This design was run with a modified .lib file in place of the original IHP SG13G2 PDK's. Gate delays, capacitances and power were changed (see the excerpt below), so these are not the results of the original IHP SG13G2. The PDK's .lef, .gds and wire RC files are unchanged.

### src/rtl/apb_pkg.sv
// Shared APB completer definitions: FSM state encodings, bus data width and
// the access-error check used when a request enters its access phase.
package apb_pkg;

  localparam int APB_DATA_W = 32;

  typedef enum logic [1:0] {
    ST_IDLE   = 2'b00,
    ST_SETUP  = 2'b01,
    ST_ACCESS = 2'b10,
    ST_BAD    = 2'b11
  } apb_state_e;

  // Reject accesses that are not word-aligned or land past the last word.
  function automatic logic apb_access_err(input logic [1:0]  byte_off,
                                          input logic [31:0] word_idx,
                                          input logic [31:0] depth);
    return (byte_off != 2'b00) || (word_idx >= depth);
  endfunction

endpackage

### src/rtl/apb_slave_regfile.sv
// Word-addressed register file: one synchronous write port, one combinational
// read port, all words cleared by the asynchronous active-low reset.
module apb_slave_regfile
  import apb_pkg::*;
#(
  parameter int DEPTH = 16,
  parameter int IDX_W = 4
) (
  input  logic                  clk,
  input  logic                  rst_n,
  input  logic                  we,
  input  logic [IDX_W-1:0]      wr_idx,
  input  logic [APB_DATA_W-1:0] wr_data,
  input  logic [IDX_W-1:0]      rd_idx,
  output logic [APB_DATA_W-1:0] rd_data
);

  logic [APB_DATA_W-1:0] mem [DEPTH];

  always_ff @(posedge clk or negedge rst_n) begin
    if (!rst_n) begin
      for (int i = 0; i < DEPTH; i++) mem[i] <= '0;
    end else if (we) begin
      mem[wr_idx] <= wr_data;
    end
  end

  assign rd_data = mem[rd_idx];

endmodule

### src/rtl/apb_slave.sv
// APB completer in front of a DEPTH x 32 register file: latches the request in
// SETUP, inserts WAIT_CYCLES wait states in ACCESS and flags bad addresses.
module apb_slave
  import apb_pkg::*;
#(
  parameter int ADDR_W      = 8,
  parameter int DEPTH       = 16,
  parameter int WAIT_CYCLES = 0
) (
  input  logic                  pclk_s,
  input  logic                  prst_s,
  input  logic                  psel_s,
  input  logic                  penable_s,
  input  logic                  pwrite_s,
  input  logic [ADDR_W-1:0]     paddress_s,
  input  logic [APB_DATA_W-1:0] pwdata_s,
  output logic [APB_DATA_W-1:0] prdata_s,
  output logic                  pready_s,
  output logic                  pslverr_s
);

  localparam int IDX_W = (DEPTH > 1) ? $clog2(DEPTH) : 1;

  apb_state_e            state_q, state_d;
  logic [3:0]            cnt_q;
  logic [ADDR_W-1:0]     addr_q;
  logic                  write_q;
  logic [APB_DATA_W-1:0] wdata_q;
  logic                  err_q;
  logic [APB_DATA_W-1:0] prdata_q;
  logic                  latch_req;
  logic                  enter_access;
  logic                  commit;
  logic                  access_err;
  logic [IDX_W-1:0]      word_idx;
  logic [APB_DATA_W-1:0] rd_data;

  assign word_idx   = addr_q[IDX_W+1:2];
  assign access_err = apb_access_err(addr_q[1:0], 32'(addr_q[ADDR_W-1:2]), 32'(DEPTH));

  // Response is decoded purely from registered state so it never glitches with the bus.
  assign pready_s  = (state_q == ST_ACCESS) && (cnt_q == 4'd0);
  assign pslverr_s = pready_s && err_q;
  assign prdata_s  = prdata_q;

  always_comb begin
    state_d      = ST_IDLE;
    latch_req    = 1'b0;
    enter_access = 1'b0;
    commit       = 1'b0;
    case (state_q)
      ST_IDLE: begin
        if (psel_s && !penable_s) begin
          state_d   = ST_SETUP;
          latch_req = 1'b1;
        end
      end
      ST_SETUP: begin
        if (!psel_s) begin
          state_d = ST_IDLE;
        end else if (!penable_s) begin
          state_d   = ST_SETUP;
          latch_req = 1'b1;
        end else begin
          state_d      = ST_ACCESS;
          enter_access = 1'b1;
        end
      end
      ST_ACCESS: begin
        if (pready_s) begin
          commit = write_q && !err_q;
          if (psel_s && !penable_s) begin
            state_d   = ST_SETUP;
            latch_req = 1'b1;
          end
        end else if (psel_s) begin
          state_d = ST_ACCESS;
        end
      end
      default: state_d = ST_IDLE;
    endcase
  end

  always_ff @(posedge pclk_s or negedge prst_s) begin
    if (!prst_s) begin
      state_q  <= ST_IDLE;
      cnt_q    <= '0;
      addr_q   <= '0;
      write_q  <= 1'b0;
      wdata_q  <= '0;
      err_q    <= 1'b0;
      prdata_q <= '0;
    end else begin
      state_q <= state_d;
      if (latch_req) begin
        addr_q  <= paddress_s;
        write_q <= pwrite_s;
        wdata_q <= pwdata_s;
      end
      if (enter_access) begin
        cnt_q <= 4'(WAIT_CYCLES);
        err_q <= access_err;
        if (!write_q) prdata_q <= access_err ? '0 : rd_data;
      end else if ((state_q == ST_ACCESS) && (cnt_q != 4'd0)) begin
        cnt_q <= cnt_q - 4'd1;
      end
    end
  end

  apb_slave_regfile #(
    .DEPTH (DEPTH),
    .IDX_W (IDX_W)
  ) u_regfile (
    .clk     (pclk_s),
    .rst_n   (prst_s),
    .we      (commit),
    .wr_idx  (word_idx),
    .wr_data (wdata_q),
    .rd_idx  (word_idx),
    .rd_data (rd_data)
  );

endmodule

### config.mk
export PLATFORM = ihp-sg13g2
export DESIGN_NAME = apb_slave
export DESIGN_NICKNAME = d
export VERILOG_FILES = /design/src/rtl/apb_pkg.sv /design/src/rtl/apb_slave_regfile.sv /design/src/rtl/apb_slave.sv
export SDC_FILE = /design/constraint.sdc
export NUM_CORES = 1
export LEC_CHECK = 0
export BUFFER_PORTS_ARGS = -buffer_cell sg13g2_buf_2
export CORE_MARGIN = 22
export CORE_UTILIZATION = 30
export DETAILED_ROUTE_END_ITERATION = 7
export LIB_FILES = /design/modified/sg13g2_stdcell_typ_1p20V_25C.lib
export SLEW_MARGIN = 5
export SYNTH_ARGS = -nofsm -noshare
export SYNTH_HDL_FRONTEND = slang
export SYNTH_SLANG_ARGS = --single-unit
export TNS_END_PERCENT = 100
### constraint.sdc
create_clock -name pclk_s -period 1.8 [get_ports pclk_s]
set_clock_uncertainty 0.15 [all_clocks]
set_input_delay 0.18 -clock pclk_s [delete_from_list [all_inputs] [get_ports pclk_s]]
set_output_delay 0.18 -clock pclk_s [all_outputs]
set_load 0.02 [all_outputs]
### ihp-sg13g2_excerpts/config.mk
# Some lines of ihp-sg13g2/config.mk
# The design's config.mk overrides what is set with ?=.
export DONT_USE_CELLS += \
sg13g2_lgcp_1 \
sg13g2_sighold \
sg13g2_slgcp_1 \
sg13g2_dfrbp_2
export IO_PLACER_V ?= Metal2
export IO_PLACER_H ?= Metal3
export MIN_ROUTING_LAYER    ?= Metal2
export MAX_ROUTING_LAYER    ?= Metal5
### ihp-sg13g2_excerpts/tech.lef
# Some lines of ihp-sg13g2/lef/sg13g2_tech.lef
LAYER Metal2
  TYPE ROUTING ;
  DIRECTION VERTICAL ;
  PITCH 0.48 ;
  WIDTH 0.20 ;
END Metal2
LAYER Metal3
  TYPE ROUTING ;
  DIRECTION HORIZONTAL ;
  PITCH 0.42 ;
  WIDTH 0.20 ;
END Metal3
LAYER Metal4
  TYPE ROUTING ;
  DIRECTION VERTICAL ;
  PITCH 0.48 ;
  WIDTH 0.20 ;
END Metal4
LAYER Metal5
  TYPE ROUTING ;
  DIRECTION HORIZONTAL ;
  PITCH 0.42 ;
  WIDTH 0.20 ;
END Metal5
# Some lines of ihp-sg13g2/lef/sg13g2_stdcell.lef
SITE CoreSite
  CLASS CORE ;
  SIZE 0.48 BY 3.78 ;
END CoreSite
### ihp-sg13g2_excerpts/setRC.tcl
# Some lines of ihp-sg13g2/setRC.tcl
# Resistance in kohm and capacitance in pF, per um of wire. Final timing uses extracted values instead.
set_layer_rc -layer Metal2 -resistance 2.53519E-03 -capacitance 1.69121E-04
set_layer_rc -layer Metal3 -resistance 1.54329E-03 -capacitance 1.82832E-04
set_layer_rc -layer Metal4 -resistance 6.31424E-04 -capacitance 1.66454E-04
set_layer_rc -layer Metal5 -resistance 6.84051E-04 -capacitance 8.57431E-05
set_wire_rc -signal -resistance 2.07259E-03 -capacitance 1.73072E-04
set_wire_rc -clock -resistance 2.48603E-03 -capacitance 1.44812E-04
### ihp-sg13g2_excerpts/modified/cells.lib
/* modified .lib: these are not the original PDK's values */
/* Excerpt of the modified library that the flow read. It holds, for a selection of cell families,
   the type with the most total area after synthesis of the first run. It also covers part of the
   worst setup path after synthesis of the first run. Some of that path's arcs have their delay
   table, with only the index points near the path's slews and loads. Where several tables fit an
   arc's edges, the slowest sets its delay; tables that set no delay on this path are left out.
   Further tables are examples, with their first few index points only. Everything else is left out.
   */
/* /design/modified/sg13g2_stdcell_typ_1p20V_25C.lib (modified) */
library (sg13g2_stdcell_typ_1p20V_25C) {
  delay_model : table_lookup;
  capacitive_load_unit (1,pf);
  leakage_power_unit : "1pW";
  time_unit : "1ns";
  voltage_unit : "1V";
  nom_voltage : 1.2;
  power_lut_template (POWER_7x7ds1) {
    variable_1 : input_transition_time;
    variable_2 : total_output_net_capacitance;
  }
  lu_table_template (TIMING_DELAY_7x7ds1) {
    variable_1 : input_net_transition;
    variable_2 : total_output_net_capacitance;
  }
  power_lut_template (passive_POWER_7x1ds1) {
    variable_1 : input_transition_time;
  }
  cell (sg13g2_a21oi_1) {
    area : 9.072;
    cell_leakage_power : 73.2653;
    pin (Y) {
      direction : "output";
      function : "!((A1*A2)+B1)";
      timing () {
        related_pin : "A1";
        timing_sense : negative_unate;
        timing_type : combinational;
        cell_rise (TIMING_DELAY_7x7ds1) {
          index_1 ("0.0186, 0.0966");
          index_2 ("0.001, 0.0234");
          values ( \
            "0.0253315, 0.0964996", \
            "0.0392298, 0.114027" \
          );
        }
      }
    }
    pin (A1) {
      direction : "input";
      capacitance : 0.00379754;
    }
    pin (A2) {
      direction : "input";
      capacitance : 0.00384236;
    }
    pin (B1) {
      direction : "input";
      capacitance : 0.00362665;
    }
  }
  cell (sg13g2_and2_1) {
    area : 9.072;
    cell_leakage_power : 110.088;
    pin (X) {
      direction : "output";
      function : "(A*B)";
      timing () {
        related_pin : "A";
        timing_sense : positive_unate;
        timing_type : combinational;
        cell_rise (TIMING_DELAY_7x7ds1) {
          index_1 ("0.0186, 0.0966");
          index_2 ("0.001, 0.0234");
          values ( \
            "0.0397785, 0.0810492", \
            "0.0590923, 0.100947" \
          );
        }
      }
    }
    pin (A) {
      direction : "input";
      capacitance : 0.00231373;
    }
    pin (B) {
      direction : "input";
      capacitance : 0.00230787;
    }
  }
  cell (sg13g2_buf_1) {
    area : 7.2576;
    cell_leakage_power : 61.7775;
    pin (X) {
      direction : "output";
      function : "A";
      internal_power () {
        related_pin : "A";
        rise_power (POWER_7x7ds1) {
          index_1 ("0.0186, 0.0966");
          index_2 ("0.001, 0.0234");
          values ( \
            "0.00600014, 0.00643064", \
            "0.0057152, 0.00606807" \
          );
        }
      }
    }
    pin (A) {
      direction : "input";
      capacitance : 0.0026708;
    }
  }
  cell (sg13g2_buf_2) {
    area : 9.072;
    pin (X) {
      direction : "output";
      function : "A";
      timing () {
        related_pin : "A";
        timing_sense : positive_unate;
        timing_type : combinational;
        cell_rise (TIMING_DELAY_7x7ds1) {
          index_1 ("0.0186, 0.0966");
          index_2 ("0.001, 0.0468");
          values ( \
            "0.0319589, 0.0719351", \
            "0.0532998, 0.0938921" \
          );
        }
      }
    }
    pin (A) {
      direction : "input";
      capacitance : 0.00309073;
    }
  }
  cell (sg13g2_dfrbpq_1) {
    area : 48.9888;
    cell_leakage_power : 551.357;
    pin (Q) {
      direction : "output";
      function : "IQ";
      timing () {
        related_pin : "CLK";
        timing_sense : non_unate;
        timing_type : rising_edge;
        cell_rise (TIMING_DELAY_7x7ds1) {
          index_1 ("0.0186, 0.0966, 0.174");
          index_2 ("0.001, 0.0234, 0.039");
          values ( \
            "0.0875347, 0.124071, 0.148328", \
            "0.108574, 0.145433, 0.169755", \
            "0.122949, 0.15974, 0.184056" \
          );
        }
      }
    }
    pin (CLK) {
      direction : "input";
      capacitance : 0.00293586;
      internal_power () {
        rise_power (passive_POWER_7x1ds1) {
          index_1 ("0.0186, 0.0966");
          values ( \
            "0.00905838, 0.00874161" \
          );
        }
      }
    }
    pin (D) {
      direction : "input";
      capacitance : 0.0015048;
    }
    pin (RESET_B) {
      direction : "input";
      capacitance : 0.00539186;
    }
    ff (IQ,IQN) {
      clear : "RESET_B'";
      clocked_on : "CLK";
      next_state : "D";
    }
  }
  cell (sg13g2_inv_8) {
    area : 18.144;
    cell_leakage_power : 312.358;
    pin (Y) {
      direction : "output";
      function : "!(A)";
      timing () {
        related_pin : "A";
        timing_sense : negative_unate;
        timing_type : combinational;
        cell_rise (TIMING_DELAY_7x7ds1) {
          index_1 ("0.0186, 0.0966");
          index_2 ("0.001, 0.1872, 0.312");
          values ( \
            "0.016495, 0.0854742, 0.129361", \
            "0.0303501, 0.128285, 0.173947" \
          );
        }
      }
    }
    pin (A) {
      direction : "input";
      capacitance : 0.0291859;
    }
  }
  cell (sg13g2_mux2_1) {
    area : 18.144;
    cell_leakage_power : 241.412;
    pin (X) {
      direction : "output";
      function : "(!S*A0)+(S*A1)";
      timing () {
        related_pin : "A1";
        timing_sense : positive_unate;
        timing_type : combinational;
        cell_fall (TIMING_DELAY_7x7ds1) {
          index_1 ("0.0186, 0.0966");
          index_2 ("0.001, 0.0234");
          values ( \
            "0.0543164, 0.0961901", \
            "0.072058, 0.114485" \
          );
        }
      }
      internal_power () {
        related_pin : "S";
        rise_power (POWER_7x7ds1) {
          index_1 ("0.0186, 0.0966");
          index_2 ("0.001, 0.0234, 0.039");
          values ( \
            "0.0108014, 0.0112543, 0.011287", \
            "0.0106927, 0.0111226, 0.0111921" \
          );
        }
      }
    }
    pin (A0) {
      direction : "input";
      capacitance : 0.00272494;
    }
    pin (A1) {
      direction : "input";
      capacitance : 0.00282692;
    }
    pin (S) {
      direction : "input";
      capacitance : 0.0049493;
    }
  }
  cell (sg13g2_mux4_1) {
    area : 38.1024;
    pin (X) {
      direction : "output";
      function : "(A0*(!S0*!S1))+(A1*(S0*!S1))+(A2*(!S0*S1))+(A3*(S0*S1))";
      timing () {
        related_pin : "S0";
        timing_sense : negative_unate;
        timing_type : combinational;
        when : "(A2 * !A3 * S1)";
        cell_fall (TIMING_DELAY_7x7ds1) {
          index_1 ("0.174, 0.3294");
          index_2 ("0.001, 0.0234");
          values ( \
            "0.145424, 0.190624", \
            "0.166235, 0.211328" \
          );
        }
      }
    }
    pin (A0) {
      direction : "input";
      capacitance : 0.00272675;
    }
    pin (A1) {
      direction : "input";
      capacitance : 0.00270455;
    }
    pin (A2) {
      direction : "input";
      capacitance : 0.00272543;
    }
    pin (A3) {
      direction : "input";
      capacitance : 0.00278595;
    }
    pin (S0) {
      direction : "input";
      capacitance : 0.0080838;
    }
    pin (S1) {
      direction : "input";
      capacitance : 0.00491769;
    }
  }
  cell (sg13g2_nand3_1) {
    area : 9.072;
    cell_leakage_power : 80.21;
    pin (Y) {
      direction : "output";
      function : "!(A*B*C)";
      timing () {
        related_pin : "C";
        timing_sense : negative_unate;
        timing_type : combinational;
        cell_rise (TIMING_DELAY_7x7ds1) {
          index_1 ("0.0186, 0.0966");
          index_2 ("0.001, 0.0234");
          values ( \
            "0.025737, 0.0786332", \
            "0.050638, 0.114465" \
          );
        }
      }
    }
    pin (A) {
      direction : "input";
      capacitance : 0.00334053;
    }
    pin (B) {
      direction : "input";
      capacitance : 0.00349101;
    }
    pin (C) {
      direction : "input";
      capacitance : 0.00345584;
    }
  }
  cell (sg13g2_nor4_2) {
    area : 21.7728;
    cell_leakage_power : 195.544;
    pin (Y) {
      direction : "output";
      function : "!(A+B+C+D)";
      timing () {
        related_pin : "A";
        timing_sense : negative_unate;
        timing_type : combinational;
        cell_rise (TIMING_DELAY_7x7ds1) {
          index_1 ("0.0186, 0.0966");
          index_2 ("0.001, 0.0468, 0.078");
          values ( \
            "0.082291, 0.285724, 0.422166", \
            "0.101128, 0.304969, 0.4419" \
          );
        }
      }
    }
    pin (A) {
      direction : "input";
      capacitance : 0.00673789;
    }
    pin (B) {
      direction : "input";
      capacitance : 0.00668908;
    }
    pin (C) {
      direction : "input";
      capacitance : 0.00663631;
    }
    pin (D) {
      direction : "input";
      capacitance : 0.00647474;
    }
  }
  cell (sg13g2_o21ai_1) {
    area : 9.072;
    cell_leakage_power : 124.107;
    pin (Y) {
      direction : "output";
      function : "!((A1+A2)*B1)";
      timing () {
        related_pin : "A1";
        timing_sense : negative_unate;
        timing_type : combinational;
        cell_rise (TIMING_DELAY_7x7ds1) {
          index_1 ("0.0186, 0.0966");
          index_2 ("0.001, 0.0234, 0.039");
          values ( \
            "0.0401049, 0.134176, 0.19859", \
            "0.057209, 0.153619, 0.218203" \
          );
        }
      }
    }
    pin (A1) {
      direction : "input";
      capacitance : 0.00310183;
    }
    pin (A2) {
      direction : "input";
      capacitance : 0.00307335;
    }
    pin (B1) {
      direction : "input";
      capacitance : 0.00295286;
    }
  }
  cell (sg13g2_or4_1) {
    area : 14.5152;
    cell_leakage_power : 116.662;
    pin (X) {
      direction : "output";
      function : "(A+B+C+D)";
      timing () {
        related_pin : "A";
        timing_sense : positive_unate;
        timing_type : combinational;
        cell_rise (TIMING_DELAY_7x7ds1) {
          index_1 ("0.0186, 0.0966, 0.174");
          index_2 ("0.001, 0.0234");
          values ( \
            "0.0479605, 0.0974056", \
            "0.0785473, 0.127884", \
            "0.0996833, 0.149897" \
          );
        }
      }
    }
    pin (A) {
      direction : "input";
      capacitance : 0.00307954;
    }
    pin (B) {
      direction : "input";
      capacitance : 0.00297161;
    }
    pin (C) {
      direction : "input";
      capacitance : 0.00293262;
    }
    pin (D) {
      direction : "input";
      capacitance : 0.00283493;
    }
  }
}
# results with the modified .lib
=== Cells and area after synthesis of the first run, for the excerpt's cell types ===
{| class="wikitable"
|+ Cells by type
! cell !! count !! area of all instances (um2)
|-
| dfrbpq_1 || 592 || 29001.4
|-
| mux2_1 || 617 || 11194.8
|-
| mux4_1 || 128 || 4877.1
|-
| buf_1 || 95 || 689.5
|-
| nand3_1 || 70 || 635.0
|-
| buf_2 || 52 || 471.7
|-
| nor4_2 || 4 || 87.1
|-
| a21oi_1 || 6 || 54.4
|-
| and2_1 || 3 || 27.2
|-
| inv_8 || 1 || 18.1
|-
| or4_1 || 1 || 14.5
|-
| o21ai_1 || 1 || 9.1
|-
| other types (17) || 155 || 1874.3
|-
| all cells || 1725 || 48954.3
|}

=== Worst setup path after synthesis of the first run, arc by arc ===
Ideal clock, no wire load.

* Kind: reg2reg
* Clock arrival at the launching flip-flop: 0.0000 ns

{| class="wikitable"
|+ Arc by arc
! cell !! pins !! transitions !! slew at the input (ns) !! load (pF) !! arc delay (ns)
|-
| dfrbpq_1 || CLK->Q || rise->rise || 0.0000 || 0.0058 || 0.0904
|-
| buf_2 || A->X || rise->rise || 0.0200 || 0.0261 || 0.0542
|-
| buf_1 || A->X || rise->rise || 0.0363 || 0.0963 || 0.1860
|-
| mux4_1 || S0->X || rise->fall || 0.2269 || 0.0028 || 0.1561
|-
| mux2_1 || A1->X || fall->fall || 0.0230 || 0.0033 || 0.0596
|-
| nand3_1 || C->Y || fall->rise || 0.0203 || 0.0036 || 0.0324
|-
| nand3_1 || C->Y || rise->fall || 0.0304 || 0.0015 || 0.0526
|}

* Arrival: 0.6314 ns
* Required time: 1.5815 ns
* Slack: 0.9502 ns

# results with the modified .lib
==> flow_summary.html, run 1 <==
<table>
<tr><th>Metric</th><th>Value</th></tr>
<tr><th colspan="2">Final layout</th></tr>
<tr><td>Non-filler cells in the finished layout</td><td>2092</td></tr>
<tr><td>Net count reported at finish</td><td>2133</td></tr>
<tr><td>Number of fill cells in the layout</td><td>9660</td></tr>
<tr><td>Final design instance area without fill</td><td>55400 um^2</td></tr>
<tr><td>Share of post-route cells with drive strength above 1</td><td>10.8%</td></tr>
<tr><td>Area added between synthesis and finish</td><td>13.2%</td></tr>
<tr><td>Antenna diode count</td><td>0</td></tr>
<tr><th colspan="2">Clock network</th></tr>
<tr><td>Root buffer selected by CTS</td><td>sg13g2_buf_16</td></tr>
<tr><td>Maximum level of the CTS H-tree</td><td>4</td></tr>
<tr><td>Clock latency reported for the late side of the worst-skew pair</td><td>190 ps</td></tr>
<tr><td>Number of setup buffers added after CTS</td><td>0</td></tr>
<tr><td>Clock Tree Buf Depth</td><td>3</td></tr>
<tr><td># hold bufs at CTS</td><td>43</td></tr>
<tr><td>Number of clock sinks</td><td>592</td></tr>
<tr><td>CTS-repair resized insts</td><td>0</td></tr>
<tr><td>CTS Buf Count</td><td>91</td></tr>
<tr><td>Clk slew on worst S/H paths</td><td>10 ps</td></tr>
<tr><td>TritonCTS clock tree</td><td>done</td></tr>
<tr><th colspan="2">Placement</th></tr>
<tr><td>Setup Slack @ Placement</td><td>349 ps</td></tr>
<tr><td>Number of buffer cells added on primary ports</td><td>78</td></tr>
<tr><td>Weighted congestion reported at the end of routability-driven placement</td><td>0.478</td></tr>
<tr><td>Instance count after placement with tap cells included</td><td>1951</td></tr>
<tr><td>Post-DP Area</td><td>50300 um^2</td></tr>
<tr><td>DP Wirelength</td><td>69200 um</td></tr>
<tr><th colspan="2">Route</th></tr>
<tr><td>First drt pass iteration count</td><td>4</td></tr>
<tr><td>DRC errors left</td><td>0</td></tr>
<tr><td>Vias per cell</td><td>7.29</td></tr>
<tr><td>Final routed wirelength across all metal layers</td><td>94700 um</td></tr>
<tr><td>Detail Route Antenna Nets</td><td>0</td></tr>
<tr><td>Vias after detailed routing</td><td>15.2k</td></tr>
<tr><td>Violation count after the first detailed-route iteration</td><td>690</td></tr>
<tr><td>Average wire length per cell after detail routing</td><td>45.3 um</td></tr>
<tr><th colspan="2">Setup path</th></tr>
<tr><td>Worst Path Class, Setup</td><td>register to register</td></tr>
<tr><td>Critical path required time</td><td>1760 ps</td></tr>
<tr><td>Crit end category</td><td>register</td></tr>
<tr><td>Origin of the critical flop-to-flop path</td><td>addr_q[5]$_DFFE_PN0P_</td></tr>
<tr><td>RR Endpoint</td><td>u_regfile.mem[224]$_DFFE_PN0P_</td></tr>
<tr><td>Setup crit start kind</td><td>register</td></tr>
<tr><td>Critical Path AT</td><td>1420 ps</td></tr>
<tr><td>Largest fanout of any net on the critical path</td><td>8</td></tr>
<tr><td>Worst r2r path cells</td><td>6</td></tr>
<tr><td>Register-to-register setup slack</td><td>340 ps</td></tr>
<tr><th colspan="2">Synthesis</th></tr>
<tr><td>Mean cell area of the mapped netlist</td><td>28.4 um^2</td></tr>
<tr><td>Post-synth top flop</td><td>sg13g2_dfrbpq_1</td></tr>
<tr><td>Synthesized Nets</td><td>1770</td></tr>
<tr><td>Dominant cell type by area after synthesis</td><td>sg13g2_dfrbpq_1</td></tr>
<tr><td>Sequential element share of the synthesized area</td><td>59.2%</td></tr>
<tr><td>Number of register bits inferred by synthesis</td><td>592</td></tr>
<tr><td>Share of the synthesized area in the top cell type</td><td>59.2%</td></tr>
<tr><td>Distinct cell type count of the synthesized netlist</td><td>29</td></tr>
<tr><td>Number of instances in the synthesized netlist</td><td>1725</td></tr>
<tr><td>Synth warnings</td><td>1</td></tr>
<tr><td>Post-Syn Area</td><td>49000 um^2</td></tr>
<tr><td>Top area cells in the synthesized netlist</td><td>sg13g2_dfrbpq_1 (59%), sg13g2_mux2_1 (23%), sg13g2_mux4_1 (10%)</td></tr>
<tr><th colspan="2">Floorplanning</th></tr>
<tr><td>Number of well taps</td><td>0</td></tr>
<tr><td>Initial core utilization</td><td>30.3%</td></tr>
<tr><td>Die Outline Area</td><td>201000 um^2</td></tr>
<tr><td>Die height</td><td>448 um</td></tr>
<tr><td>I/O pin count</td><td>79</td></tr>
<tr><td>Row cnt</td><td>106</td></tr>
<tr><td>Core Footprint</td><td>162000 um^2</td></tr>
<tr><td>DIE WIDTH</td><td>448 um</td></tr>
<tr><th colspan="2">STA</th></tr>
<tr><td>Final count of hold timing violations</td><td>0</td></tr>
<tr><td>Final max-slew violation count</td><td>0</td></tr>
<tr><td>Setup repair after global routing missed its margin</td><td>false</td></tr>
<tr><td>Final critical delay including setup and external delays</td><td>1460 ps</td></tr>
<tr><td>Tightest Pin Transition</td><td>550 ps</td></tr>
<tr><td>Relative slew slack</td><td>78.1%</td></tr>
<tr><td>Number of max-fanout violations in the final report</td><td>1</td></tr>
<tr><td>Setup TNS after final layout</td><td>0 ps</td></tr>
<tr><td>Part of the cycle the worst path needs</td><td>81.2%</td></tr>
<tr><td>Final setup violation count</td><td>0</td></tr>
<tr><td>Maximum clock frequency</td><td>0.684 GHz</td></tr>
<tr><td>Setup slack of the critical path after layout</td><td>339 ps</td></tr>
<tr><th colspan="2">Global routing</th></tr>
<tr><td>GR Overflow Total</td><td>0</td></tr>
<tr><td>Number of antenna violations at the first check in global routing</td><td>0</td></tr>
<tr><td>First-pass GRT wire length</td><td>141000 um</td></tr>
<tr><td>Pin count of the biggest net entering global routing</td><td>17</td></tr>
<tr><td>Via count of the first global-routing pass</td><td>17.2k</td></tr>
<tr><td>Global-route usage over all layers</td><td>6.09%</td></tr>
<tr><th colspan="2">Worst hold path</th></tr>
<tr><td>Type of the most critical hold path</td><td>register to register</td></tr>
<tr><td>Endpoint with the worst hold slack</td><td>u_regfile.mem[355]$_DFFE_PN0P_</td></tr>
<tr><td>Min-Delay Path Depth</td><td>1</td></tr>
<tr><td>Worst hold path startpoint</td><td>u_regfile.mem[355]$_DFFE_PN0P_</td></tr>
<tr><th colspan="2">Run</th></tr>
<tr><td>Max cap viols</td><td>0</td></tr>
<tr><th colspan="2">Outcome</th></tr>
<tr><td>Failing checks</td><td>max-fanout violations</td></tr>
<tr><td>Result of the run</td><td>finished with violations</td></tr>
<tr><th colspan="2">Power and ir drop</th></tr>
<tr><td>Max rail drop VDD</td><td>0.0122 V</td></tr>
<tr><td>Leakage power of the design</td><td>7250 nW</td></tr>
<tr><td>Power per cell area</td><td>558 nW/um^2</td></tr>
</table>
-- area by class of cell --
type                            count  area (um^2)  share of cell area, %
Sequential cell                   592        29000                   52.3
Multi-Input combinational cell    932        17900                   32.3
Clock buffer                       97         4400                   7.94
Timing Repair Buffer              468         4080                   7.37
Inverter                            3         29.0                 0.0524
-- critical path, stage by stage (launching register included) --
cell             delay, ps
sg13g2_dfrbpq_1        110
sg13g2_buf_1           130
sg13g2_nor2b_1         120
sg13g2_nand2_1         100
sg13g2_nor4_2          440
sg13g2_buf_1           230
sg13g2_mux2_1          120
-- worst max path at each step --
stage | end | start | slack (ps) | depth (start not counted)
2_1_floorplan | prdata_s[10]$_DFFE_PN0P_ | addr_q[3]$_DFFE_PN0P_ | 950 | 6
3_3_place_gp | u_regfile.mem[227]$_DFFE_PN0P_ | addr_q[5]$_DFFE_PN0P_ | 370 | 6
3_5_place_dp | u_regfile.mem[237]$_DFFE_PN0P_ | addr_q[5]$_DFFE_PN0P_ | 350 | 6
4_1_cts | u_regfile.mem[224]$_DFFE_PN0P_ | addr_q[5]$_DFFE_PN0P_ | 350 | 6
5_1_grt | u_regfile.mem[224]$_DFFE_PN0P_ | addr_q[5]$_DFFE_PN0P_ | 260 | 6
6_report | u_regfile.mem[224]$_DFFE_PN0P_ | addr_q[5]$_DFFE_PN0P_ | 340 | 6
-- power by group --
group | internal (W) | switching, W | total [W]
clock | 0.00825 | 0.00426 | 0.0125
combinational | 0.00186 | 0.00121 | 0.00307
sequential | 0.0151 | 0.000229 | 0.0153
total | 0.0252 | 0.00569 | 0.0309
-- Yosys cell counts, drive strengths merged, types with 5 or more instances --
master and instances:
dfrbpq 592, nand3b 32, nand3 70, nor4 5, nand2 38, a21oi 6, mux2 617, buf 198
nor2b 7, nor2 13, mux4 128
-- logic make-up (layout without fill, tap and decap cells) --
| logic type | count (synthesis) | count (layout) | synth area share, % |
|---|---|---|---|
| AOI/OAI and AO/OA | 8 | 8 | 0.156 |
| buffers and inverters | 201 | 568 | 4.22 |
| DFF | 592 | 592 | 59.2 |
| muxes | 745 | 745 | 32.8 |
| and+or+nand+nor | 179 | 179 | 3.55 |
-- per-stage QoR --
| step | hold WS [ps] | utilization (%) | total power (W) |
|---|---|---|---|
| detailed placement | 17.8 | 31.1 | 0.0184 |
| finish | 19.1 | 34.3 | 0.0309 |
| floorplan | 12.3 | - | 0.0176 |
| CTS | 19.8 | 34.2 | 0.0310 |
| global route | 21.6 | 34.3 | 0.0316 |
| global placement | 17.1 | 31.1 | 0.0183 |
-- layout by cell type (no fill, tap or decap), types with 2 or more instances in the layout --
| cell | netlist | final |
|---|---|---|
| sg13g2_nand3b_1 | 32 | 32 |
| sg13g2_mux2_1 | 617 | 617 |
| sg13g2_nor4_2 | 4 | 4 |
| sg13g2_dfrbpq_1 | 592 | 592 |
| sg13g2_nor2b_1 | 5 | 5 |
| sg13g2_and2_1 | 3 | 3 |
| sg13g2_buf_8 | 15 | 2 |
| sg13g2_nand2_1 | 38 | 38 |
| sg13g2_nor2_1 | 11 | 11 |
| sg13g2_nor2_2 | 2 | 2 |
| sg13g2_nand4_1 | 3 | 3 |
| sg13g2_buf_2 | 52 | 109 |
| sg13g2_nand2b_1 | 3 | 3 |
| sg13g2_buf_4 | 36 | 8 |
| sg13g2_mux4_1 | 128 | 128 |
| sg13g2_buf_1 | 95 | 305 |
| sg13g2_inv_1 | 2 | 2 |
| sg13g2_dlygate4sd3_1 | 0 | 44 |
| sg13g2_nand3_1 | 70 | 70 |
| sg13g2_nor2b_2 | 2 | 2 |
| sg13g2_buf_16 | 0 | 97 |
| sg13g2_a21oi_1 | 6 | 6 |
-- sequential cells by signal, summed over array words and instances (netlist names) --
register / cells
u_regfile.mem: 512
prdata_s: 32
wdata_q: 32
addr_q: 8
cnt_q: 4
state_q: 2
err_q: 1
write_q: 1
-- layer usage --
metal,share of wire (%),track usage [%],wire length [um],vias to the layer above
Metal2,53,14.4,50000,7428
Metal3,46,10.2,43600,143
Metal5,0,0,0,-
Metal1,-,-,-,7675
Metal4,1.2,0.0850,1130,0
Note: power is estimated with default switching activity, not from simulation.
==> inputs of run 2 (changes only) <==
- clock period: 1.8 -> 1.45 ns (I/O delays scaled with it)
# results with the modified .lib
==> flow_summary.html, run 2 (synthesis gave the netlist of run 1 again) <==
<table>
<tr><th>Metric</th><th>Value</th></tr>
<tr><th colspan="2">Outcome</th></tr>
<tr><td>Result of the run</td><td>finished with violations</td></tr>
<tr><td>Failing checks</td><td>max-fanout violations</td></tr>
<tr><th colspan="2">Route</th></tr>
<tr><td>Final routed wirelength across all metal layers</td><td>96500 um (+1.9%)</td></tr>
<tr><td>Detail Route Antenna Nets</td><td>0 (unchanged)</td></tr>
<tr><td>First drt pass iteration count</td><td>4 (unchanged)</td></tr>
<tr><td>Vias per cell</td><td>7.42 (+1.8%)</td></tr>
<tr><td>Vias after detailed routing</td><td>15.6k (+2.5%)</td></tr>
<tr><td>Average wire length per cell after detail routing</td><td>45.8 um (+1.2%)</td></tr>
<tr><td>DRC errors left</td><td>0 (unchanged)</td></tr>
<tr><td>Violation count after the first detailed-route iteration</td><td>742 (+7.5%)</td></tr>
<tr><th colspan="2">Setup path</th></tr>
<tr><td>Setup crit start kind</td><td>register</td></tr>
<tr><td>Critical path required time</td><td>1410 ps (-350 ps)</td></tr>
<tr><td>Worst Path Class, Setup</td><td>register to register</td></tr>
<tr><td>Critical Path AT</td><td>1190 ps (-230 ps)</td></tr>
<tr><td>Largest fanout of any net on the critical path</td><td>6 (-2)</td></tr>
<tr><td>Crit end category</td><td>register</td></tr>
<tr><th colspan="2">Run</th></tr>
<tr><td>Max cap viols</td><td>0 (unchanged)</td></tr>
<tr><th colspan="2">Clock network</th></tr>
<tr><td>TritonCTS clock tree</td><td>done</td></tr>
<tr><td>Root buffer selected by CTS</td><td>sg13g2_buf_16</td></tr>
<tr><td>Number of clock sinks</td><td>592 (unchanged)</td></tr>
<tr><td>CTS Buf Count</td><td>91 (unchanged)</td></tr>
<tr><td>Maximum level of the CTS H-tree</td><td>4 (unchanged)</td></tr>
<tr><td>Clock Tree Buf Depth</td><td>3 (unchanged)</td></tr>
<tr><td>Clk slew on worst S/H paths</td><td>10 ps (about the same)</td></tr>
<tr><td>Clock latency reported for the late side of the worst-skew pair</td><td>190 ps (about the same)</td></tr>
<tr><th colspan="2">STA</th></tr>
<tr><td>Setup TNS after final layout</td><td>0 ps (unchanged)</td></tr>
<tr><td>Final max-slew violation count</td><td>0 (unchanged)</td></tr>
<tr><td>Setup repair after global routing missed its margin</td><td>false</td></tr>
<tr><td>Number of max-fanout violations in the final report</td><td>1 (unchanged)</td></tr>
<tr><td>Final count of hold timing violations</td><td>0 (unchanged)</td></tr>
<tr><td>Tightest Pin Transition</td><td>261 ps (-288 ps)</td></tr>
<tr><td>Part of the cycle the worst path needs</td><td>84.3% (+3.1 points)</td></tr>
<tr><td>Relative slew slack</td><td>89.6% (+12 points)</td></tr>
<tr><td>Final critical delay including setup and external delays</td><td>1220 ps (-239 ps)</td></tr>
<tr><td>Final setup violation count</td><td>0 (unchanged)</td></tr>
<tr><td>Maximum clock frequency</td><td>0.818 GHz (+20%)</td></tr>
<tr><th colspan="2">Final layout</th></tr>
<tr><td>Max reg flops</td><td>512 (unchanged)</td></tr>
<tr><td>Number of fill cells in the layout</td><td>9684 (+0.25%)</td></tr>
<tr><td>Non-filler cells in the finished layout</td><td>2107 (+0.72%)</td></tr>
<tr><td>Share of post-route cells with drive strength above 1</td><td>11.4% (+0.64 points)</td></tr>
<tr><td>Final design instance area without fill</td><td>55500 um^2 (+0.20%)</td></tr>
<tr><td>Area added between synthesis and finish</td><td>13.4%</td></tr>
<tr><td>Net count reported at finish</td><td>2148 (+0.70%)</td></tr>
<tr><td>Most flop-heavy register</td><td>u_regfile.mem</td></tr>
<tr><td>Top library cells by usage in the layout, fill and taps aside</td><td>sg13g2_mux2_1 (617), sg13g2_dfrbpq_1 (592), sg13g2_buf_1 (307)</td></tr>
<tr><td>Antenna diode count</td><td>0 (unchanged)</td></tr>
<tr><td>Commonest non-fill, non-tap cell in the layout</td><td>sg13g2_mux2_1</td></tr>
<tr><th colspan="2">Floorplanning</th></tr>
<tr><td>Die Outline Area</td><td>201000 um^2 (unchanged)</td></tr>
<tr><td>I/O pin count</td><td>79 (unchanged)</td></tr>
<tr><td>Row cnt</td><td>106 (unchanged)</td></tr>
<tr><td>Die height</td><td>448 um (unchanged)</td></tr>
<tr><td>Number of well taps</td><td>0 (unchanged)</td></tr>
<tr><td>Core Footprint</td><td>162000 um^2 (unchanged)</td></tr>
<tr><td>DIE WIDTH</td><td>448 um (unchanged)</td></tr>
<tr><td>Initial core utilization</td><td>30.3% (unchanged)</td></tr>
<tr><th colspan="2">Placement</th></tr>
<tr><td>Number of buffer cells added on primary ports</td><td>78 (unchanged)</td></tr>
<tr><td>Weighted congestion reported at the end of routability-driven placement</td><td>0.477 (-0.17%)</td></tr>
<tr><td>Instance count after placement with tap cells included</td><td>1968 (+0.87%)</td></tr>
<tr><td>DP Wirelength</td><td>70800 um (+2.3%)</td></tr>
<tr><td>Post-DP Area</td><td>50400 um^2 (+0.29%)</td></tr>
<tr><th colspan="2">Power and ir drop</th></tr>
<tr><td>Leakage power of the design</td><td>7230 nW (-0.20%)</td></tr>
<tr><td>Total Power</td><td>0.0384 W (+24%)</td></tr>
<tr><td>Power per cell area</td><td>692 nW/um^2 (+24%)</td></tr>
<tr><td>Max rail drop VDD</td><td>0.00821 V (-33%)</td></tr>
<tr><th colspan="2">Global routing</th></tr>
<tr><td>Number of antenna violations at the first check in global routing</td><td>1 (+1)</td></tr>
<tr><td>Pin count of the biggest net entering global routing</td><td>17 (unchanged)</td></tr>
<tr><td>Via count of the first global-routing pass</td><td>17.4k (+1.1%)</td></tr>
<tr><td>Global-route usage over all layers</td><td>6.18% (+0.091 points)</td></tr>
<tr><td>GR Overflow Total</td><td>0 (unchanged)</td></tr>
<tr><td>First-pass GRT wire length</td><td>143000 um (+1.2%)</td></tr>
<tr><th colspan="2">Worst hold path</th></tr>
<tr><td>Type of the most critical hold path</td><td>register to register</td></tr>
</table>
==> run 2: worst max-delay path: stages, from the launching register on <==
cell and delay (ps):
sg13g2_dfrbpq_1 150, sg13g2_nor2b_1 100, sg13g2_nand4_1 210, sg13g2_nor2_1 190
sg13g2_buf_1 120, sg13g2_buf_1 130, sg13g2_mux2_1 100
==> run 2: report_power, final <==
part	switching [W]	internal, W
registers	0.000308	0.0187
clock network	0.00533	0.0102
logic	0.00151	0.00231
total	0.00715	0.0313
==> run 2: repair_timing <==
action | in CTS | in global routing
gates resized for setup | 0 | 0
hold endpoints to repair | 42 | 0
hold buffers | 42 | 0
setup buffers | 0 | 0
==> run 2: worst paths after layout <==
path / from / to / slack [ps] / cells past startpoint
min in group asynchronous: prst_s / u_regfile.mem[84]$_DFFE_PN0P_ / 80 / 2
min: u_regfile.mem[261]$_DFFE_PN0P_ / u_regfile.mem[261]$_DFFE_PN0P_ / 20 / 1
min reg2reg: u_regfile.mem[261]$_DFFE_PN0P_ / u_regfile.mem[261]$_DFFE_PN0P_ / 20 / 1
max reg2reg: addr_q[2]$_DFFE_PN0P_ / u_regfile.mem[331]$_DFFE_PN0P_ / 230 / 6
max: addr_q[2]$_DFFE_PN0P_ / u_regfile.mem[331]$_DFFE_PN0P_ / 230 / 6
max in group asynchronous: prst_s / u_regfile.mem[319]$_DFFE_PN0P_ / 690 / 5
==> run 2: per-layer routing <==
| metal | global-route usage [%] | routed length [um] | vias to the layer above |
|---|---|---|---|
| Metal1 | - | - | 7705 |
| Metal5 | 0 | 0 | - |
| Metal2 | 14.5 | 49600 | 7708 |
| Metal3 | 10.5 | 44900 | 216 |
| Metal4 | 0.164 | 2000 | 0 |
==> run 2: area by class of cell <==
cell class / instances / area (um^2) / area share, %
Sequential cell: 592 / 29000 / 52.2
Clock buffer: 97 / 4400 / 7.93
Inverter: 3 / 29.0 / 0.0523
Timing Repair Buffer: 483 / 4200 / 7.56
Multi-Input combinational cell: 932 / 17900 / 32.2
==> run 2: stage by stage <==
stage / hold WS [ps] / setup slack [ps] / util [%]
final: 18.7 / 227 / 34.3
after global routing: 22.6 / 112 / 34.3
after floorplan: 12.3 / 600 / -
after detailed placement: 17.9 / 241 / 31.2
after global placement: 17.1 / 240 / 31.2
after CTS: 13.0 / 220 / 34.3
==> inputs of run 3 (changes only) <==
- clock period: 1.45 -> 1 ns (I/O delays scaled with it)
# results with the modified .lib
==> flow_summary.html, run 3 (synthesis gave the netlist of run 1 again) <==
<table>
<tr><th>Metric</th><th>Value</th></tr>
<tr><th colspan="2">Outcome</th></tr>
<tr><td>Result of the run</td><td>finished with violations</td></tr>
<tr><td>Failing checks</td><td>max-fanout violations</td></tr>
<tr><th colspan="2">Worst hold path</th></tr>
<tr><td>Min-Delay Path Depth</td><td>1 (unchanged)</td></tr>
<tr><td>Type of the most critical hold path</td><td>register to register</td></tr>
<tr><td>Worst hold path startpoint</td><td>u_regfile.mem[293]$_DFFE_PN0P_</td></tr>
<tr><td>Endpoint with the worst hold slack</td><td>u_regfile.mem[293]$_DFFE_PN0P_</td></tr>
<tr><th colspan="2">Clock network</th></tr>
<tr><td>Maximum level of the CTS H-tree</td><td>4 (unchanged)</td></tr>
<tr><td>Clock Tree Buf Depth</td><td>3 (unchanged)</td></tr>
<tr><td>TritonCTS clock tree</td><td>done</td></tr>
<tr><td>Clk slew on worst S/H paths</td><td>10 ps (about the same)</td></tr>
<tr><td>Clock latency reported for the late side of the worst-skew pair</td><td>210 ps (+20 ps)</td></tr>
<tr><td>Root buffer selected by CTS</td><td>sg13g2_buf_16</td></tr>
<tr><td>CTS Buf Count</td><td>91 (unchanged)</td></tr>
<tr><td>Number of clock sinks</td><td>592 (unchanged)</td></tr>
<tr><th colspan="2">STA</th></tr>
<tr><td>Part of the cycle the worst path needs</td><td>98.3% (+14 points)</td></tr>
<tr><td>Tightest Pin Transition</td><td>237 ps (-24.8 ps)</td></tr>
<tr><td>Final setup violation count</td><td>0 (unchanged)</td></tr>
<tr><td>Maximum clock frequency</td><td>1.02 GHz (+24%)</td></tr>
<tr><td>Setup slack of the critical path after layout</td><td>17.1 ps (-210 ps)</td></tr>
<tr><td>Number of max-fanout violations in the final report</td><td>1 (unchanged)</td></tr>
<tr><td>Setup TNS after final layout</td><td>0 ps (unchanged)</td></tr>
<tr><td>Final max-slew violation count</td><td>0 (unchanged)</td></tr>
<tr><td>Final count of hold timing violations</td><td>0 (unchanged)</td></tr>
<tr><td>Relative slew slack</td><td>90.6% (+0.99 points)</td></tr>
<tr><td>Setup repair after global routing missed its margin</td><td>true</td></tr>
<tr><td>Final critical delay including setup and external delays</td><td>983 ps (-240 ps)</td></tr>
<tr><th colspan="2">Final layout</th></tr>
<tr><td>Share of post-route cells with drive strength above 1</td><td>17.0% (+5.6 points)</td></tr>
<tr><td>Commonest non-fill, non-tap cell in the layout</td><td>sg13g2_mux2_1</td></tr>
<tr><td>Max reg flops</td><td>512 (unchanged)</td></tr>
<tr><td>Top library cells by usage in the layout, fill and taps aside</td><td>sg13g2_mux2_1 (617), sg13g2_dfrbpq_1 (589), sg13g2_buf_1 (241)</td></tr>
<tr><td>Non-filler cells in the finished layout</td><td>2176 (+3.3%)</td></tr>
<tr><td>Net count reported at finish</td><td>2217 (+3.2%)</td></tr>
<tr><td>Final design instance area without fill</td><td>57400 um^2 (+3.5%)</td></tr>
<tr><td>Antenna diode count</td><td>0 (unchanged)</td></tr>
<tr><td>Area added between synthesis and finish</td><td>17.3%</td></tr>
<tr><td>Most flop-heavy register</td><td>u_regfile.mem</td></tr>
<tr><th colspan="2">Route</th></tr>
<tr><td>Vias after detailed routing</td><td>15.5k (-0.58%)</td></tr>
<tr><td>Violation count after the first detailed-route iteration</td><td>679 (-8.5%)</td></tr>
<tr><td>Vias per cell</td><td>7.14 (-3.7%)</td></tr>
<tr><td>Average wire length per cell after detail routing</td><td>44.2 um (-3.4%)</td></tr>
<tr><td>DRC errors left</td><td>0 (unchanged)</td></tr>
<tr><td>First drt pass iteration count</td><td>5 (+1)</td></tr>
<tr><td>Final routed wirelength across all metal layers</td><td>96300 um (-0.24%)</td></tr>
<tr><td>Detail Route Antenna Nets</td><td>0 (unchanged)</td></tr>
<tr><th colspan="2">Setup path</th></tr>
<tr><td>Origin of the critical flop-to-flop path</td><td>cnt_q[3]$_DFFE_PN0P_</td></tr>
<tr><td>Worst Path Class, Setup</td><td>register to register</td></tr>
<tr><td>Largest stage delay, worst path</td><td>210 ps (about the same)</td></tr>
<tr><td>Critical path required time</td><td>960 ps (-450 ps)</td></tr>
<tr><td>Largest fanout of any net on the critical path</td><td>3 (-3)</td></tr>
<tr><td>Register-to-register setup slack</td><td>20 ps (-210 ps)</td></tr>
<tr><td>RR Endpoint</td><td>state_q[1]$_DFF_PN0_</td></tr>
<tr><td>Worst r2r path cells</td><td>11 (+5)</td></tr>
<tr><td>Crit end category</td><td>register</td></tr>
<tr><td>Master of the slowest instance on the critical path</td><td>sg13g2_dlygate4sd3_1</td></tr>
<tr><td>Cells along the critical path</td><td>nor2_2 &gt; buf_1 &gt; buf_1 &gt; buf_1 &gt; buf_1 &gt; buf_1 &gt; buf_1 &gt; buf_1 &gt; a21oi_2 &gt; a21o_1 &gt; dlygate4sd3_1</td></tr>
<tr><td>Critical Path AT</td><td>940 ps (-250 ps)</td></tr>
<tr><td>Cell type with the highest occurrence count on the critical path</td><td>sg13g2_buf_1</td></tr>
<tr><td>Setup crit start kind</td><td>register</td></tr>
<tr><th colspan="2">Power and ir drop</th></tr>
<tr><td>Max rail drop VDD</td><td>0.0197 V (+140%)</td></tr>
<tr><td>Net Sw Power</td><td>0.0104 W (+45%)</td></tr>
<tr><td>Share of total power in the clock network</td><td>40.2% (-0.3 points)</td></tr>
<tr><td>Portion of total power attributed to sequential cells</td><td>49.3% (-0.2 points)</td></tr>
<tr><td>Leakage power of the design</td><td>7140 nW (-1.3%)</td></tr>
<tr><td>Proportion of total power due to net switching</td><td>18.5% (-0.078 points)</td></tr>
<tr><td>Internal power</td><td>0.0456 W (+46%)</td></tr>
<tr><td>Power per cell area</td><td>975 nW/um^2 (+41%)</td></tr>
<tr><td>Part of the total power dissipated in combinational logic</td><td>10.5% (+0.6 points)</td></tr>
<tr><th colspan="2">Floorplanning</th></tr>
<tr><td>DIE WIDTH</td><td>448 um (unchanged)</td></tr>
<tr><td>Die Outline Area</td><td>201000 um^2 (unchanged)</td></tr>
<tr><td>Core Footprint</td><td>162000 um^2 (unchanged)</td></tr>
<tr><td>Number of well taps</td><td>0 (unchanged)</td></tr>
<tr><td>Row cnt</td><td>106 (unchanged)</td></tr>
<tr><td>I/O pin count</td><td>79 (unchanged)</td></tr>
<tr><td>Die height</td><td>448 um (unchanged)</td></tr>
<tr><td>Initial core utilization</td><td>30.3% (unchanged)</td></tr>
<tr><th colspan="2">Global routing</th></tr>
<tr><td>Global-route Metal4 utilization</td><td>0.0373% (-0.13 points)</td></tr>
<tr><td>GR Overflow Total</td><td>0 (unchanged)</td></tr>
<tr><td>Metal2 capacity usage during global routing</td><td>14.3% (-0.19 points)</td></tr>
<tr><td>Global-route usage over all layers</td><td>6.17% (-0.011 points)</td></tr>
<tr><td>First-pass GRT wire length</td><td>143000 um (-0.13%)</td></tr>
<tr><td>Busiest grt layer</td><td>Metal2</td></tr>
<tr><td>Number of antenna violations at the first check in global routing</td><td>0 (-1)</td></tr>
<tr><td>Via count of the first global-routing pass</td><td>17.4k (+0.19%)</td></tr>
<tr><td>Pin count of the biggest net entering global routing</td><td>17 (unchanged)</td></tr>
<tr><td>Metal3 Track Usage GR</td><td>10.7% (+0.21 points)</td></tr>
<tr><th colspan="2">Placement</th></tr>
<tr><td>Instance count after placement with tap cells included</td><td>2001 (+1.7%)</td></tr>
<tr><td>Weighted congestion reported at the end of routability-driven placement</td><td>0.478 (+0.31%)</td></tr>
<tr><td>Post-DP Area</td><td>51800 um^2 (+2.7%)</td></tr>
<tr><td>Setup Slack @ Placement</td><td>-28.1 ps (-269 ps)</td></tr>
<tr><td>DP Wirelength</td><td>70300 um (-0.74%)</td></tr>
<tr><td>Number of buffer cells added on primary ports</td><td>78 (unchanged)</td></tr>
<tr><th colspan="2">Run</th></tr>
<tr><td>Max cap viols</td><td>0 (unchanged)</td></tr>
</table>
## run 3: cell types whose count changed in the layout (fill, tap and decap cells not counted), sizes merged
cell,before,now
buf,538,589
dlygate4sd3,42,60
## run 3: what timing repair did
item	CTS	global route
hold buffers	45	15
resized for setup	10	18
cloned	0	0
endpoints found under the hold margin	50	16
setup endpoints to repair	86	113
pin swaps	4	4
setup buffers	4	14
## run 3: final cells by class
type                       instances  area (um^2)
sequential                       592        29000
inverter                           3         29.0
fill                            9562       104000
clock buffer                      97         4400
timing repair buffer             552         6070
multi-input combinational        932        17900
## run 3: critical path: cells and delay by family, from the launching register on
kind	cells	cell delay (ps)
buf+inv	8	490
simple gates	1	70
compound gates	2	100
flops	1	100
## run 3: worst max-delay path by stage
| stage | from | endpoint | depth (start not counted) |
|---|---|---|---|
| CTS | cnt_q[1]$_DFFE_PN0P_ | pslverr_s | 6 |
| floorplan | addr_q[3]$_DFFE_PN0P_ | prdata_s[10]$_DFFE_PN0P_ | 6 |
| global placement | cnt_q[2]$_DFFE_PN0P_ | wdata_q[31]$_DFFE_PN0P_ | 7 |
| finish | cnt_q[3]$_DFFE_PN0P_ | state_q[1]$_DFF_PN0_ | 11 |
| detailed placement | addr_q[5]$_DFFE_PN0P_ | u_regfile.mem[104]$_DFFE_PN0P_ | 7 |
| global route | cnt_q[0]$_DFFE_PN0P_ | u_regfile.mem[196]$_DFFE_PN0P_ | 8 |
## run 3: routing by layer
metal | wire (um) | vias to the layer above
Metal4 | 861 | 0
Metal5 | 0 | -
Metal1 | - | 7830
Metal3 | 45300 | 121
Metal2 | 50200 | 7588
## run 3: through the flow
step,hold slack (ps),power [W],util (%)
6_report,19.0,0.0560,35.5
5_1_grt,13.0,0.0573,35.5
4_1_cts,2.59,0.0560,35.2
3_5_place_dp,18.0,0.0333,32.0
3_3_place_gp,16.9,0.0332,32.0
2_1_floorplan,4.32,0.0317,-
## run 3: power by group through the flow
stage	logic, W	registers, W	clock network, W
floorplan	0.00434	0.0274	0
global placement	0.00556	0.0277	0
detailed placement	0.00562	0.0277	0
CTS	0.00577	0.0276	0.0226
global route	0.00620	0.0277	0.0234
finish	0.00589	0.0276	0.0225
